--- src/rtl/fp_adder_arbiter_if.sv ---
// Requester, adder and result handshake bundle for fp_adder_arbiter.
// The master modport is the arbiter side, the slave modport is its environment.
interface fp_adder_arbiter_if #(
    parameter int N_REQ = 4
);
    localparam int IW = (N_REQ > 1) ? $clog2(N_REQ) : 1;

    logic [N_REQ-1:0]    Req_valid;
    logic [N_REQ*64-1:0] Req_A;
    logic [N_REQ*64-1:0] Req_B;
    logic [N_REQ-1:0]    Req_ready;

    logic [63:0] Adder_A;
    logic [63:0] Adder_B;
    logic        Adder_A_store_bit;
    logic        Adder_B_store_bit;
    logic        Adder_A_acknowledgment;
    logic        Adder_B_acknowledgment;
    logic [63:0] Adder_SUM;
    logic        Adder_SUM_store_bit;
    logic        Adder_SUM_acknowledgment;

    logic [63:0]   Result_SUM;
    logic [IW-1:0] Result_id;
    logic          Result_error;
    logic          Result_valid;
    logic          Result_ready;
    logic          Timeout_flag;

    modport master (
        input  Req_valid, Req_A, Req_B,
        output Req_ready,
        output Adder_A, Adder_B,
        output Adder_A_store_bit, Adder_B_store_bit,
        input  Adder_A_acknowledgment, Adder_B_acknowledgment,
        input  Adder_SUM, Adder_SUM_store_bit,
        output Adder_SUM_acknowledgment,
        output Result_SUM, Result_id, Result_error, Result_valid,
        input  Result_ready,
        output Timeout_flag
    );

    modport slave (
        output Req_valid, Req_A, Req_B,
        input  Req_ready,
        input  Adder_A, Adder_B,
        input  Adder_A_store_bit, Adder_B_store_bit,
        output Adder_A_acknowledgment, Adder_B_acknowledgment,
        output Adder_SUM, Adder_SUM_store_bit,
        input  Adder_SUM_acknowledgment,
        input  Result_SUM, Result_id, Result_error, Result_valid,
        output Result_ready,
        input  Timeout_flag
    );
endinterface

--- src/rtl/fp_adder_arbiter.sv ---
// Round-robin arbiter sequencing one shared double-precision adder
// among N_REQ requesters, with a per-state watchdog abort.
module fp_adder_arbiter #(
    parameter int N_REQ   = 4,
    parameter int TIMEOUT = 1024
) (
    input logic Clock,
    input logic Reset,
    fp_adder_arbiter_if.master bus
);
    localparam int IW = (N_REQ > 1) ? $clog2(N_REQ) : 1;
    localparam int CW = $clog2(TIMEOUT);

    localparam logic [2:0] IDLE     = 3'd0;
    localparam logic [2:0] SEND_A   = 3'd1;
    localparam logic [2:0] SEND_B   = 3'd2;
    localparam logic [2:0] WAIT_SUM = 3'd3;
    localparam logic [2:0] RESULT   = 3'd4;

    localparam logic [63:0] QNAN = 64'hFFF8000000000000;

    logic [2:0]       state;
    logic [2:0]       state_next;
    logic [IW-1:0]    last_grant;
    logic [IW-1:0]    win;
    logic             found;
    logic [N_REQ-1:0] grant;
    logic             fire;
    logic [63:0]      sel_a;
    logic [63:0]      sel_b;
    logic [CW-1:0]    cnt;
    logic             expired;
    logic             waiting;
    logic             abort;
    logic [63:0]      op_a;
    logic [63:0]      op_b;
    logic [63:0]      sum_q;
    logic [IW-1:0]    id_q;
    logic             err_q;
    logic             flag_q;

    // Indices above last_grant beat those at or below it; lowest index
    // wins within each group, which is the wrapped search order.
    always_comb begin
        win   = '0;
        found = |bus.Req_valid;
        for (int i = N_REQ - 1; i >= 0; i--) begin
            if (bus.Req_valid[i] && IW'(i) <= last_grant) win = IW'(i);
        end
        for (int i = N_REQ - 1; i >= 0; i--) begin
            if (bus.Req_valid[i] && IW'(i) > last_grant) win = IW'(i);
        end
    end

    always_comb begin
        grant = '0;
        sel_a = '0;
        sel_b = '0;
        for (int i = 0; i < N_REQ; i++) begin
            if (IW'(i) == win) begin
                grant[i] = found && (state == IDLE);
                sel_a    = bus.Req_A[64*i +: 64];
                sel_b    = bus.Req_B[64*i +: 64];
            end
        end
    end

    assign fire    = |(bus.Req_valid & grant);
    assign expired = (cnt == CW'(TIMEOUT - 1));
    assign waiting = (state == SEND_A) || (state == SEND_B) ||
                     (state == WAIT_SUM);

    // A handshake on the expiry edge still wins over the abort.
    always_comb begin
        state_next = state;
        abort      = 1'b0;
        case (state)
            IDLE:
                if (fire) state_next = SEND_A;
            SEND_A:
                if (bus.Adder_A_acknowledgment) state_next = SEND_B;
                else if (expired) abort = 1'b1;
            SEND_B:
                if (bus.Adder_B_acknowledgment) state_next = WAIT_SUM;
                else if (expired) abort = 1'b1;
            WAIT_SUM:
                if (bus.Adder_SUM_store_bit) state_next = RESULT;
                else if (expired) abort = 1'b1;
            RESULT:
                if (bus.Result_ready) state_next = IDLE;
            default:
                state_next = IDLE;
        endcase
        if (abort) state_next = RESULT;
    end

    always_ff @(posedge Clock or posedge Reset) begin
        if (Reset) begin
            state      <= IDLE;
            last_grant <= IW'(N_REQ - 1);
            cnt        <= '0;
            op_a       <= '0;
            op_b       <= '0;
            sum_q      <= '0;
            id_q       <= '0;
            err_q      <= 1'b0;
            flag_q     <= 1'b0;
        end else begin
            state <= state_next;
            if (state_next != state) cnt <= '0;
            else if (waiting) cnt <= cnt + CW'(1);
            if (fire) begin
                op_a       <= sel_a;
                op_b       <= sel_b;
                id_q       <= win;
                last_grant <= win;
            end
            if (state == WAIT_SUM && bus.Adder_SUM_store_bit) begin
                sum_q <= bus.Adder_SUM;
                err_q <= 1'b0;
            end
            if (abort) begin
                sum_q  <= QNAN;
                err_q  <= 1'b1;
                flag_q <= 1'b1;
            end
        end
    end

    assign bus.Req_ready                = grant;
    assign bus.Adder_A                  = op_a;
    assign bus.Adder_B                  = op_b;
    assign bus.Adder_A_store_bit        = (state == SEND_A);
    assign bus.Adder_B_store_bit        = (state == SEND_B);
    assign bus.Adder_SUM_acknowledgment = (state == WAIT_SUM);
    assign bus.Result_valid             = (state == RESULT);
    assign bus.Result_SUM               = sum_q;
    assign bus.Result_id                = id_q;
    assign bus.Result_error             = err_q;
    assign bus.Timeout_flag             = flag_q;
endmodule

--- src/flat_wrapper.sv ---
// flat-port wrapper written by rule: the top's interface ports become plain ports
module fp_adder_arbiter_flat 
#(
    parameter int N_REQ   = 4,
    parameter int TIMEOUT = 1024
)
  (Clock, Reset, bus_Req_valid, bus_Req_A, bus_Req_B, bus_Req_ready, bus_Adder_A, bus_Adder_B, bus_Adder_A_store_bit, bus_Adder_B_store_bit, bus_Adder_A_acknowledgment, bus_Adder_B_acknowledgment, bus_Adder_SUM, bus_Adder_SUM_store_bit, bus_Adder_SUM_acknowledgment, bus_Result_SUM, bus_Result_id, bus_Result_error, bus_Result_valid, bus_Result_ready, bus_Timeout_flag);
  fp_adder_arbiter_if #(.N_REQ(N_REQ)) bus_i ();
  input logic Clock;
  input logic Reset;
  input wire logic [$bits(bus_i.Req_valid)-1:0] bus_Req_valid;
  input wire logic [$bits(bus_i.Req_A)-1:0] bus_Req_A;
  input wire logic [$bits(bus_i.Req_B)-1:0] bus_Req_B;
  output wire logic [$bits(bus_i.Req_ready)-1:0] bus_Req_ready;
  output wire logic [$bits(bus_i.Adder_A)-1:0] bus_Adder_A;
  output wire logic [$bits(bus_i.Adder_B)-1:0] bus_Adder_B;
  output wire logic [$bits(bus_i.Adder_A_store_bit)-1:0] bus_Adder_A_store_bit;
  output wire logic [$bits(bus_i.Adder_B_store_bit)-1:0] bus_Adder_B_store_bit;
  input wire logic [$bits(bus_i.Adder_A_acknowledgment)-1:0] bus_Adder_A_acknowledgment;
  input wire logic [$bits(bus_i.Adder_B_acknowledgment)-1:0] bus_Adder_B_acknowledgment;
  input wire logic [$bits(bus_i.Adder_SUM)-1:0] bus_Adder_SUM;
  input wire logic [$bits(bus_i.Adder_SUM_store_bit)-1:0] bus_Adder_SUM_store_bit;
  output wire logic [$bits(bus_i.Adder_SUM_acknowledgment)-1:0] bus_Adder_SUM_acknowledgment;
  output wire logic [$bits(bus_i.Result_SUM)-1:0] bus_Result_SUM;
  output wire logic [$bits(bus_i.Result_id)-1:0] bus_Result_id;
  output wire logic [$bits(bus_i.Result_error)-1:0] bus_Result_error;
  output wire logic [$bits(bus_i.Result_valid)-1:0] bus_Result_valid;
  input wire logic [$bits(bus_i.Result_ready)-1:0] bus_Result_ready;
  output wire logic [$bits(bus_i.Timeout_flag)-1:0] bus_Timeout_flag;
  assign bus_i.Req_valid = bus_Req_valid;
  assign bus_i.Req_A = bus_Req_A;
  assign bus_i.Req_B = bus_Req_B;
  assign bus_Req_ready = bus_i.Req_ready;
  assign bus_Adder_A = bus_i.Adder_A;
  assign bus_Adder_B = bus_i.Adder_B;
  assign bus_Adder_A_store_bit = bus_i.Adder_A_store_bit;
  assign bus_Adder_B_store_bit = bus_i.Adder_B_store_bit;
  assign bus_i.Adder_A_acknowledgment = bus_Adder_A_acknowledgment;
  assign bus_i.Adder_B_acknowledgment = bus_Adder_B_acknowledgment;
  assign bus_i.Adder_SUM = bus_Adder_SUM;
  assign bus_i.Adder_SUM_store_bit = bus_Adder_SUM_store_bit;
  assign bus_Adder_SUM_acknowledgment = bus_i.Adder_SUM_acknowledgment;
  assign bus_Result_SUM = bus_i.Result_SUM;
  assign bus_Result_id = bus_i.Result_id;
  assign bus_Result_error = bus_i.Result_error;
  assign bus_Result_valid = bus_i.Result_valid;
  assign bus_i.Result_ready = bus_Result_ready;
  assign bus_Timeout_flag = bus_i.Timeout_flag;
  fp_adder_arbiter #(.N_REQ(N_REQ), .TIMEOUT(TIMEOUT)) u_core (.Clock(Clock), .Reset(Reset), .bus(bus_i));
endmodule
--- config.mk ---
export PLATFORM = asap7
export DESIGN_NAME = fp_adder_arbiter_flat
export DESIGN_NICKNAME = d
export VERILOG_FILES = /design/src/rtl/fp_adder_arbiter_if.sv /design/src/rtl/fp_adder_arbiter.sv /design/src/flat_wrapper.sv
export SDC_FILE = /design/constraint.sdc
export NUM_CORES = 1
export LEC_CHECK = 0
export BUFFER_PORTS_ARGS = -buffer_cell BUFx2_ASAP7_75t_R
export CAP_MARGIN = 20
export CORE_AREA = 1.2 1.2 25.6 25.8
export CORNER = BC
export CTS_CLUSTER_SIZE = 25
export DETAILED_ROUTE_END_ITERATION = 10
export DIE_AREA = 0 0 26.8 27
export PLACE_DENSITY = 0.81
export SYNTH_ARGS = -nofsm -noshare
export SYNTH_HDL_FRONTEND = slang
export SYNTH_SLANG_ARGS = --single-unit
--- constraint.sdc ---
# times in ps, capacitances in fF
create_clock -name Clock -period 809 [get_ports Clock]
set_input_delay 121.35 -clock Clock [delete_from_list [all_inputs] [get_ports Clock]]
set_output_delay 121.35 -clock Clock [all_outputs]
set_load 2 [all_outputs]
Word-level counts from Yosys, hierarchy flattened:

Cells that the tools add are included.

* bitwise logic cells: 1
* eq/ne operators: 9
* add/sub/neg operators: 1
* mux-type cells: 37
* order comparisons: 6
* reductions and logical operators: 16

Operators by type and width (number)
* $mux W64: 10
* $mux W10: 2
* $mux W3: 6
* $pmux W3 S5: 1
* $mux W2: 7
* $add A10 B1 Y10 const B: 1
* $eq A10 B10 Y1 const B: 1
* $mux W1: 10
* $logic_and A1 B1 Y1: 8
* $reduce_or A4 Y1: 2
* $eq A3 B2 Y1 const B: 2
* $and A4 B4 Y4: 1
* $eq A2 B2 Y1 const A: 2
* $gt A2 B2 Y1 const A: 2
* $le A2 B2 Y1 const A: 2
* $reduce_bool A2 Y1: 2
* $eq A3 B1 Y1 const B: 1
* $eq A3 B3 Y1 const B: 1
* $logic_not A3 Y1: 1
* $ne A3 B3 Y1: 1
* $pmux W1 S3: 1
* $eq A1 B2 Y1 const A: 1
* $gt A1 B2 Y1 const A: 1
* $le A1 B2 Y1 const A: 1
* 2 further kinds: 3

* register bits: 211
* logic and storage cells: 79
* output and inout bits: 204
* input bits: 586

Depth between registers and ports, before layout:

Gate-level depths: netlist of the first run.

* depth in word-level cells: 18
* gate-level depth with buffers: 8
* depth with buffers taken out: 5

Worst setup path before layout of the first run:

No wires, ideal clock.

* path kind: input -> output
* start: input bus_Req_valid[0]
* end: output bus_Req_ready[1]
* stages on the path: 6
* arrival time: 250.5 ps
* path slack: 437.1 ps
* required time: 687.6 ps
* buffers on the path: 2
* cells stage by stage: INVx1 AND4x1 AO211x2 BUFx3 BUFx2 OA211x2

* word-level cells in the longest chain between the ends: 6
* elaborated cells between the ends (all ways): 8
* those cells by class: 1 x eq/ne; 5 x mux; 2 x reduce/logical

RTL lines
* start, declared: line flat_wrapper.sv:11 `input wire logic [$bits(bus_i.Req_valid)-1:0] bus_Req_valid;`
* $mux W2: line fp_adder_arbiter.sv:48 `if (bus.Req_valid[i] && IW'(i) <= last_grant) win = IW'(i);`
* $mux W2 (3 in series): line fp_adder_arbiter.sv:51 `if (bus.Req_valid[i] && IW'(i) > last_grant) win = IW'(i);`
* $eq A1 B2 Y1: line fp_adder_arbiter.sv:60 `if (IW'(i) == win) begin`
* $mux W1 (*): line fp_adder_arbiter.sv:60
* end, declared: line flat_wrapper.sv:14 `output wire logic [$bits(bus_i.Req_ready)-1:0] bus_Req_ready;`

Mark *: on every way between the ends. The rest lies on a longest branch, timed or not.

Worst setup path after layout of the first run:

* start: input bus_Req_valid[3]
* end: register u_core.op_a[13], in the netlist u_core.bus.Adder_A[13]

* word-level cells in the longest chain between the ends: 13
* elaborated cells between the ends (all ways): 25
* those cells by class: 3 x eq/ne; 15 x mux; 1 x bitwise; 6 x reduce/logical

RTL lines
* $logic_and A1 B1 Y1: line fp_adder_arbiter.sv:48
* $mux W2 (4 in series): line fp_adder_arbiter.sv:48
* $mux W2 (3 in series): line fp_adder_arbiter.sv:51
* $logic_not A2 Y1: line fp_adder_arbiter.sv:60
* $mux W64 (4 in series): line fp_adder_arbiter.sv:60
* end signal, assigned: line fp_adder_arbiter.sv:113 `op_a <= sel_a;`
* end, declared: line fp_adder_arbiter.sv:35 `logic [63:0] op_a;`

Several ways; a longest one is shown, not always the timed one.
A chain may end at the register's enable or synchronous reset.

==> results.md, run 1 <==
- Total power: 0.00330 W
- Failing checks: slew limit
- Worst slew margin: -23.5%
- Netlist cell types: 36
- Root buffer cell: BUFx8
- Worst setup SP type: input pin
- Gate Count Post-Synth: 1793
- Share of the synthesized area in the top cell type: 33.7%
- Crit path launch: bus_Req_valid[3]
- CTS hold repair buffers: 0
- Max Used Layer: M6
- Worst setup EP type: flop
- Top FF cell, synth: DFFASRHQNx1
- Min cycle time layout: 531 ps
- RSZ-0062 raised after global routing: no
- R2R Setup Slk: 330 ps
- Peak supply drop: 3400 uV
- Kind of critical path: in -> reg
- Initial drt markers: 695
- Leak: 155 nW
- WL/cell: 3.13 um
- Crit-path slowest cell: BUFx6f
- DP HPWL: 6610 um
- Gr usage total: 13.7%
- Final nets: 3198
- Pin count of the biggest net entering global routing: 118
- Critical path's largest stage delay: 68 ps
- CP arrival: 578 ps
- Yosys warning count: 1
- Post-CTS Setup Inserts: 0
- Share of post-route cells with drive strength above 1: 49.1%
- Chip height: 27 um
- H-tree depth: 1
- Biggest area consumer among synthesized cells: DFFASRHQNx1
- # rows: 90
- Worst hold start: u_core.bus.Result_id[1]
- Max cap viols: 0
- WL M4: 1680 um
- Initial core utilization: 40.1%
- Final setup viols: 0
- Clock Path Buffers: 3
- Fin util: 51.0%
- Syn-to-layout area delta: 27.1%
- Worst-Margin Slew: 395 ps
- Vias per std cell: 8.21
- Die Footprint: 724 sq um
- Routed wire length: 8760 um
- Synth async-reset ratio: 100%
- Setup tns final: 0 ps
- Post-place instance area: 295 sq um
- FMAX: 1880 MHz
- Fill cells: 2804
- Total grt overflow: 0
- Fin Hold WS: 39.1 ps
- Vias in the first global route: 20900
- CP most frequent cell: BUFx6f
- Finished Cell Area: 302 sq um
- Die width: 26.8 um
- Port-buffer cells: 789
- Final Hold Fails: 0
- ANT nets after route: 0
- Post-Synthesis Mean Instance Area: 0.132 sq um
- Pwr dens: 11000 mW/mm^2
- Dominant cells by area after synthesis: DFFASRHQNx1, OA31x2, OA211x2
- Hold Crit Class: reg -> reg
- Clock transition at path regs: 13 ps
- First-pass GRT wire length: 12500 um
- Top Ports: 790
- Clock sink total: 211
- M2 Wirelength: 2530 um
- Post-cts sizing count: 0
- Yosys reg bits: 211
- Antenna cell count: 0
- Later-pin clock latency in the skew report: 64 ps
- Max-slew violations: 108
- Synth top cells by count: DFFASRHQNx1, INVx1, NAND2x1
- CTS Buf Count: 14
- TritonRoute pass-1 iters: 4
- Routed length on M3: 3720 um
- Via count: 23000
- Post-synthesis sequential area ratio: 33.7%
- Crit path cell chain: BUFx2, OR2x4, OAI21x1, BUFx6f, BUFx6f, NAND2x1, OA31x2
- Fin Clk Skew: 5.03 ps
- Core area: 592 sq um
- CP Max Fanout: 110
- GP Congestion: 0.618
- TritonCTS clock tree: done
- Status: finished with violations
- Mapped cell area: 237 sq um
- Drc violations: 0
- Required time worst endpoint: 856 ps
- Worst R2R Start: u_core.state[2]
- Period utilisation layout: 65.6%
[path summary, 6_finish.rpt]
check / cells past startpoint / end
max: 7 / u_core.bus.Adder_A[13]
min: 1 / u_core.bus.Result_id[1]
max reg2reg: 6 / u_core.bus.Adder_A[13]
min reg2reg: 1 / u_core.bus.Result_id[1]
max in group asynchronous: 3 / u_core.last_grant[0]
min in group asynchronous: 2 / u_core.bus.Result_SUM[22]
[report_power, final]
part,switching (W),internal [W],total [W],leakage (nW)
combinational,0.00102,0.00108,0.00209,124
sequential,0.000161,0.000701,0.000862,25.4
clock,0.000153,0.000195,0.000348,5.70
total,0.00133,0.00197,0.00330,155
[layout make-up]
type                    instances  area, sq um  area share, %
clock buffers                  21         5.55           1.84
multi-input cells            1150          131           43.6
clock inverters                 2        0.423          0.140
inverters                     213         9.37           3.11
repair buffers                811         60.3           20.0
well taps                     180         5.25           1.74
flip-flops and latches        211         80.0           26.5
tie cells                     211         9.23           3.06
[worst max-delay path: cells and delay by family]
| kind | cells | cell delay, ps |
|---|---|---|
| buffers and inverters | 3 | 120 |
| AND/OR/NAND/NOR | 2 | 90 |
| AO/OA/AOI/OAI | 2 | 75 |
[sequential cells by signal, summed over array words and instances, names as in the netlist]
signal,count
u_core.bus.Result_SUM,64
u_core.last_grant,2
u_core.bus.Result_error,1
u_core.bus.Result_id,2
u_core.bus.Adder_A,64
u_core.bus.Timeout_flag,1
u_core.state,3
u_core.cnt,10
u_core.bus.Adder_B,64
[routing by layer]
layer | up-vias | global-route usage [%]
M7 | - | 0
M6 | 0 | 0
M2 | 12000 | 27.5
M3 | 2564 | 24.5
M1 | 7936 | -
M4 | 502 | 8.66
M5 | 2 | 7.51
[per-stage QoR]
step	setup slack, ps	cells
3_3_place_gp	317	2775
3_5_place_dp	313	2775
4_1_cts	314	2798
6_report	278	2799
2_1_floorplan	140	2003
5_1_grt	302	2799
[logic make-up (layout without fill, tap and decap cells)]
group	after synthesis	count (layout)	synth area share, %
AOI/OAI and AO/OA	601	601	33.6
and+or+nand+nor	543	543	21.3
buffers and inverters	431	1047	10.9
DFF	211	211	33.7
xor gates and xnor gates	6	6	0.406
other	1	211	0.0184
[cell usage in the layout, fill, tap and decap left out, types with 11 or more instances in the layout]
master,Yosys,final
BUFx2,195,790
DFFASRHQNx1,211,211
TIEHIx1,1,211
INVx1,211,210
NAND2x1,200,200
OA211x2,183,183
AND4x1,134,134
AO21x1,129,129
OA31x2,129,129
AO32x1,127,127
AND2x2,82,82
AND3x1,81,80
OA21x2,14,14
BUFx16f,0,13
NAND2x2,11,11
BUFx6f,4,11
Note: power is estimated with default switching activity, not from simulation.
==> run 2, diff against run 1 <==
==> constraint.sdc (replaced) <==
# times in ps, capacitances in fF
create_clock -name Clock -period 550 [get_ports Clock]
set_input_delay 82.5 -clock Clock [delete_from_list [all_inputs] [get_ports Clock]]
set_output_delay 82.5 -clock Clock [all_outputs]
set_load 2 [all_outputs]
==> run 2 against run 1 <==
  * Clock skew decreased by 0.93 ps
  * Sequential cell count unchanged
  * Clock power increased by 41%
  * Design area increased by 0.16%
  * First-iteration DRC count increased by 3.9%
  * Hold slack got worse by 2.3 ps
  * Largest cell class unchanged
  * Cell count increased by 0.32%
  * Count of clock-buffer cells in the layout decreased by 3
  * Core utilization increased by 0.084 points
  * Critical path depth decreased by 2
  * The flow still finishes with violations (slew limit)
  * Register-to-register slack got worse by 130 ps
==> results.md, run 2 (same netlist as run 1, synthesis figures left out) <==
- CTS hold repair buffers: 0
- Die Footprint: 724 sq um
- Pwr dens: 15900 mW/mm^2
- Worst hold start: bus_Adder_SUM[14]
- Fill cells: 2776
- Final nets: 3207
- WL M4: 1710 um
- Vias in the first global route: 21000
- Final Hold Fails: 0
- Fin Clk Skew: 4.10 ps
- H-tree depth: 1
- Switching pwr: 0.00197 W
- Worst slew margin: -1.26%
- Logic pwr share: 63.4%
- Total grt overflow: 0
- Commonest non-fill, non-tap cell in the layout: BUFx2
- Core area: 592 sq um
- Routed wire length: 8820 um
- CTS Buf Count: 14
- Period utilisation layout: 73.0%
- RSZ-0062 raised after global routing: no
- Port-buffer cells: 789
- Sw Share: 41.0%
- Clock transition at path regs: 15 ps
- Crit path launch: u_core.last_grant[0]
- ANT nets after route: 0
- Gr usage total: 13.8%
- Later-pin clock latency in the skew report: 63 ps
- Antenna cell count: 0
- DP HPWL: 6660 um
- Setup tns final: 0 ps
- # rows: 90
- Commonest cells after routing, fill and taps aside: BUFx2, DFFASRHQNx1, TIEHIx1, INVx1, NAND2x1
- Post-CTS Setup Inserts: 0
- Worst setup EP type: primary output
- Worst R2R Start: u_core.last_grant[0]
- Initial core utilization: 40.1%
- Worst-Margin Slew: 324 ps
- TritonRoute pass-1 iters: 4
- First-pass GRT wire length: 12600 um
- Syn-to-layout area delta: 27.4%
- Clock power frac: 10.2%
- Clock sink total: 211
- Worst setup SP type: flop
- Pin count of the biggest net entering global routing: 130
- WL/cell: 3.14 um
- Peak supply drop: 4420 uV
- Leak: 155 nW
- Pre-CTS WS: 186 ps
- Via count: 23100
- Clock Path Buffers: 3
- Vias per std cell: 8.22
- Drc violations: 0
- Top Ports: 790
- Root buffer cell: BUFx8
- Chip height: 27 um
- Failing checks: slew limit
- Post-cts sizing count: 0
- Flop pwr share: 26.4%
- Max cap viols: 0
- M2 Wirelength: 2520 um
- Post-place instance area: 296 sq um
- Max-slew violations: 15
- Routed length on M3: 3710 um
- Internal power: 0.00283 W
- Min cycle time layout: 402 ps
- Status: finished with violations
- GP Congestion: 0.638
- CP arrival: 319 ps
- Die width: 26.8 um
- Final worst setup slack: 148 ps
- Kind of critical path: reg -> out
- Hold Crit Class: in -> reg
- Share of post-route cells with drive strength above 1: 49.2%
- CP Max Fanout: 52
- TritonCTS clock tree: done
- FMAX: 2490 MHz
- Required time worst endpoint: 468 ps
- Total power: 0.00480 W
- Finished Cell Area: 302 sq um
- Final setup viols: 0
- Initial drt markers: 722
run 2: cell types whose count changed in the layout (fill, tap and decap cells not counted), sizes merged:
| cell | delta |
|---|---|
| INV | +3 |
| BUF | +6 |
run 2: critical path, stage by stage, from the launching register on:
cell and delay, ps:
DFFASRHQNx1 61, INVx2 16, AND4x1 28, AO211x2 65
OA211x2 39, BUFx2 18
run 2: final timing paths:
| path | to | slack, ps | cells past startpoint |
|---|---|---|---|
| worst min register to register | u_core.bus.Timeout_flag | 38 | 1 |
| worst max-delay path | bus_Req_ready[1] | 148 | 5 |
| min in group asynchronous | u_core.bus.Adder_A[39] | 41 | 2 |
| worst max register to register | u_core.bus.Adder_B[9] | 198 | 6 |
| worst min-delay path | u_core.bus.Result_SUM[14] | 37 | 2 |
| max in group asynchronous | u_core.bus.Adder_B[9] | 341 | 3 |
run 2: metal layers:
layer / vias up / track usage (%)
M2: 12000 / 27.5
M1: 7954 / -
M4: 541 / 8.86
M3: 2597 / 24.5
M7: - / 0
M5: 2 / 7.78
M6: 0 / 0
run 2: layout make-up:
class                   count  area, sq um  area share [%]
multi-input cells        1150          131            43.5
flip-flops and latches    211         80.0            26.5
repair buffers            820         61.0            20.2
inverters                 213         9.39            3.11
tie cells                 211         9.23            3.06
well taps                 180         5.25            1.74
clock buffers              18         5.07            1.68
clock inverters             5        0.656           0.217
run 2: stage by stage:
| stage | util, % | instances | hold slack, ps |
|---|---|---|---|
| finish | 51.0 | 2808 | 36.8 |
| CTS | 51.0 | 2808 | 33.2 |
| detailed placement | 50.1 | 2785 | 37.8 |
| global placement | 50.1 | 2785 | 37.5 |
| floorplan | - | 2003 | 36.0 |
| global route | 51.0 | 2808 | 33.6 |
run 2: power by group through the flow:
| stage | clock, W | sequential [W] | combinational [W] |
|---|---|---|---|
| after floorplan | 0 | 0.00124 | 0.00241 |
| after global placement | 0 | 0.00127 | 0.00295 |
| after detailed placement | 0 | 0.00127 | 0.00298 |
| after CTS | 0.000493 | 0.00126 | 0.00299 |
| after global routing | 0.000510 | 0.00128 | 0.00315 |
| final | 0.000492 | 0.00127 | 0.00304 |
==> run 3, diff against run 2 <==
==> constraint.sdc (replaced) <==
# times in ps, capacitances in fF
create_clock -name Clock -period 380 [get_ports Clock]
set_input_delay 57 -clock Clock [delete_from_list [all_inputs] [get_ports Clock]]
set_output_delay 57 -clock Clock [all_outputs]
set_load 2 [all_outputs]
==> run 3 against run 2 <==
  * The flow now finishes without violations
  * Sequential share of layout area decreased by 0.20 points
  * Sequential cell count unchanged
  * Count of clock-buffer cells in the layout decreased by 1
  * Cell count increased by 0.85%
  * Critical path depth unchanged
  * Clock power increased by 40%
  * First-iteration DRC count decreased by 2.9%
  * Global-route usage decreased by 0.053 points
==> results.md, run 3 (same netlist as run 1, synthesis figures left out) <==
- Status: finished clean
- Max cap viols: 0
- Leak: 158 nW
- TritonRoute pass-1 iters: 4
- Routed wire length: 8800 um
- Top Ports: 790
- Min cycle time layout: 354 ps
- Fin Clk Skew: 6.14 ps
- RSZ-0062 raised after global routing: no
- CTS hold repair buffers: 0
- Port-buffer cells: 789
- Clock transition at path regs: 14 ps
- WL/cell: 3.11 um
- Initial core utilization: 40.1%
- Initial drt markers: 701
- TritonCTS clock tree: done
- DP HPWL: 6800 um
- Worst setup EP type: primary output
- H-tree depth: 1
- Commonest non-fill, non-tap cell in the layout: BUFx2
- Post-CTS Setup Inserts: 0
- Die width: 26.8 um
- Root buffer cell: BUFx8
- Pin count of the biggest net entering global routing: 130
- Commonest cells after routing, fill and taps aside: BUFx2, DFFASRHQNx1, TIEHIx1, INVx1, NAND2x1
- Fin util: 51.4%
- Gr usage total: 13.7%
- GP Congestion: 0.650
- Max-slew violations: 0
- FMAX: 2830 MHz
- Final Hold Fails: 0
- # rows: 90
- CP Max Fanout: 43
- Worst slew margin: 26.9%
- R2R Setup Slk: 73 ps
- Total grt overflow: 0
- Period utilisation layout: 93.0%
- Post-cts sizing count: 0
- Worst-Margin Slew: 234 ps
- Required time worst endpoint: 323 ps
- Non-Filler Instances: 2832
- Core area: 592 sq um
- Clock Path Buffers: 3
- CP arrival: 297 ps
- Vias per std cell: 8.11
- First-pass GRT wire length: 12600 um
- Share of post-route cells with drive strength above 1: 49.7%
- ANT nets after route: 0
- Syn-to-layout area delta: 28.3%
- Antenna cell count: 0
- Hold Crit Class: in -> async
- Via count: 23000
- Peak supply drop: 6850 uV
- Placed cells: 2809
- Final setup viols: 0
- Kind of critical path: reg -> out
- Drc violations: 0
- Pwr dens: 22600 mW/mm^2
- Vias in the first global route: 20900
- CTS Buf Count: 14
- Later-pin clock latency in the skew report: 64 ps
- Chip height: 27 um
- Final nets: 3232
- Die Footprint: 724 sq um
- Clock sink total: 211
- Setup tns final: 0 ps
- Worst setup SP type: flop
run 3: cell count changes in the layout (fill, tap and decap cells not counted):
cell / before / now
CKINVDCx5p33: 1 / 0
INVx4: 4 / 3
INVx5: 0 / 1
BUFx6f: 14 / 17
BUFx12: 3 / 1
CKINVDCx8: 0 / 1
BUFx8: 3 / 4
BUFx16f: 12 / 13
BUFx3: 17 / 38
run 3: layer usage:
metal | up-vias | wire length [um] | GRT usage (%)
M7 | - | 9 | 0.123
M6 | 2 | 0 | 0
M5 | 6 | 831 | 7.34
M4 | 492 | 1810 | 9.63
M3 | 2632 | 3720 | 24.5
M2 | 11800 | 2430 | 26.8
M1 | 8003 | - | -
run 3: stage by stage:
stage / hold slack, ps / total power [W] / area [sq um] / setup WS, ps
floorplan: 36.0 / 0.00527 / 246 / 46.0
global placement: 37.5 / 0.00609 / 299 / 85.8
detailed placement: 38.3 / 0.00615 / 299 / 80.1
CTS: 6.71 / 0.00684 / 304 / 26.7
global route: 6.22 / 0.00708 / 304 / 13.9
finish: 4.23 / 0.00689 / 304 / 26.4
run 3: critical path, stage by stage (launching register included):
cell and delay, ps:
DFFASRHQNx1 60, AOI21x1 30, AO211x2 67, OR2x2 39, NOR2x1 9, BUFx2 20
run 3: final cells by class:
cell class	instances	area, sq um
Fill cell	2728	287
Multi-Input combinational cell	1150	131
Sequential cell	211	80.0
Timing Repair Buffer	845	63.6
Inverter	213	9.39
Tie cell	211	9.23
Tap cell	180	5.25
Clock buffer	17	4.78
Clock inverter	5	0.671
run 3: worst paths after layout:
check | startpoint | to | cells past startpoint
max | u_core.last_grant[1] | bus_Req_ready[2] | 5
min | Reset | u_core.bus.Result_SUM[13] | 2
max reg2reg | u_core.last_grant[1] | u_core.bus.Adder_A[55] | 6
min reg2reg | u_core.bus.Timeout_flag | u_core.bus.Timeout_flag | 1
max in group asynchronous | Reset | u_core.bus.Result_SUM[9] | 3
min in group Clock | bus_Adder_SUM[15] | u_core.bus.Result_SUM[15] | 2
run 3: power by group:
group	internal [W]	total, W	switching (W)
sequential	0.00149	0.00183	0.000338
combinational	0.00219	0.00437	0.00218
clock	0.000362	0.000689	0.000326
total	0.00405	0.00689	0.00284
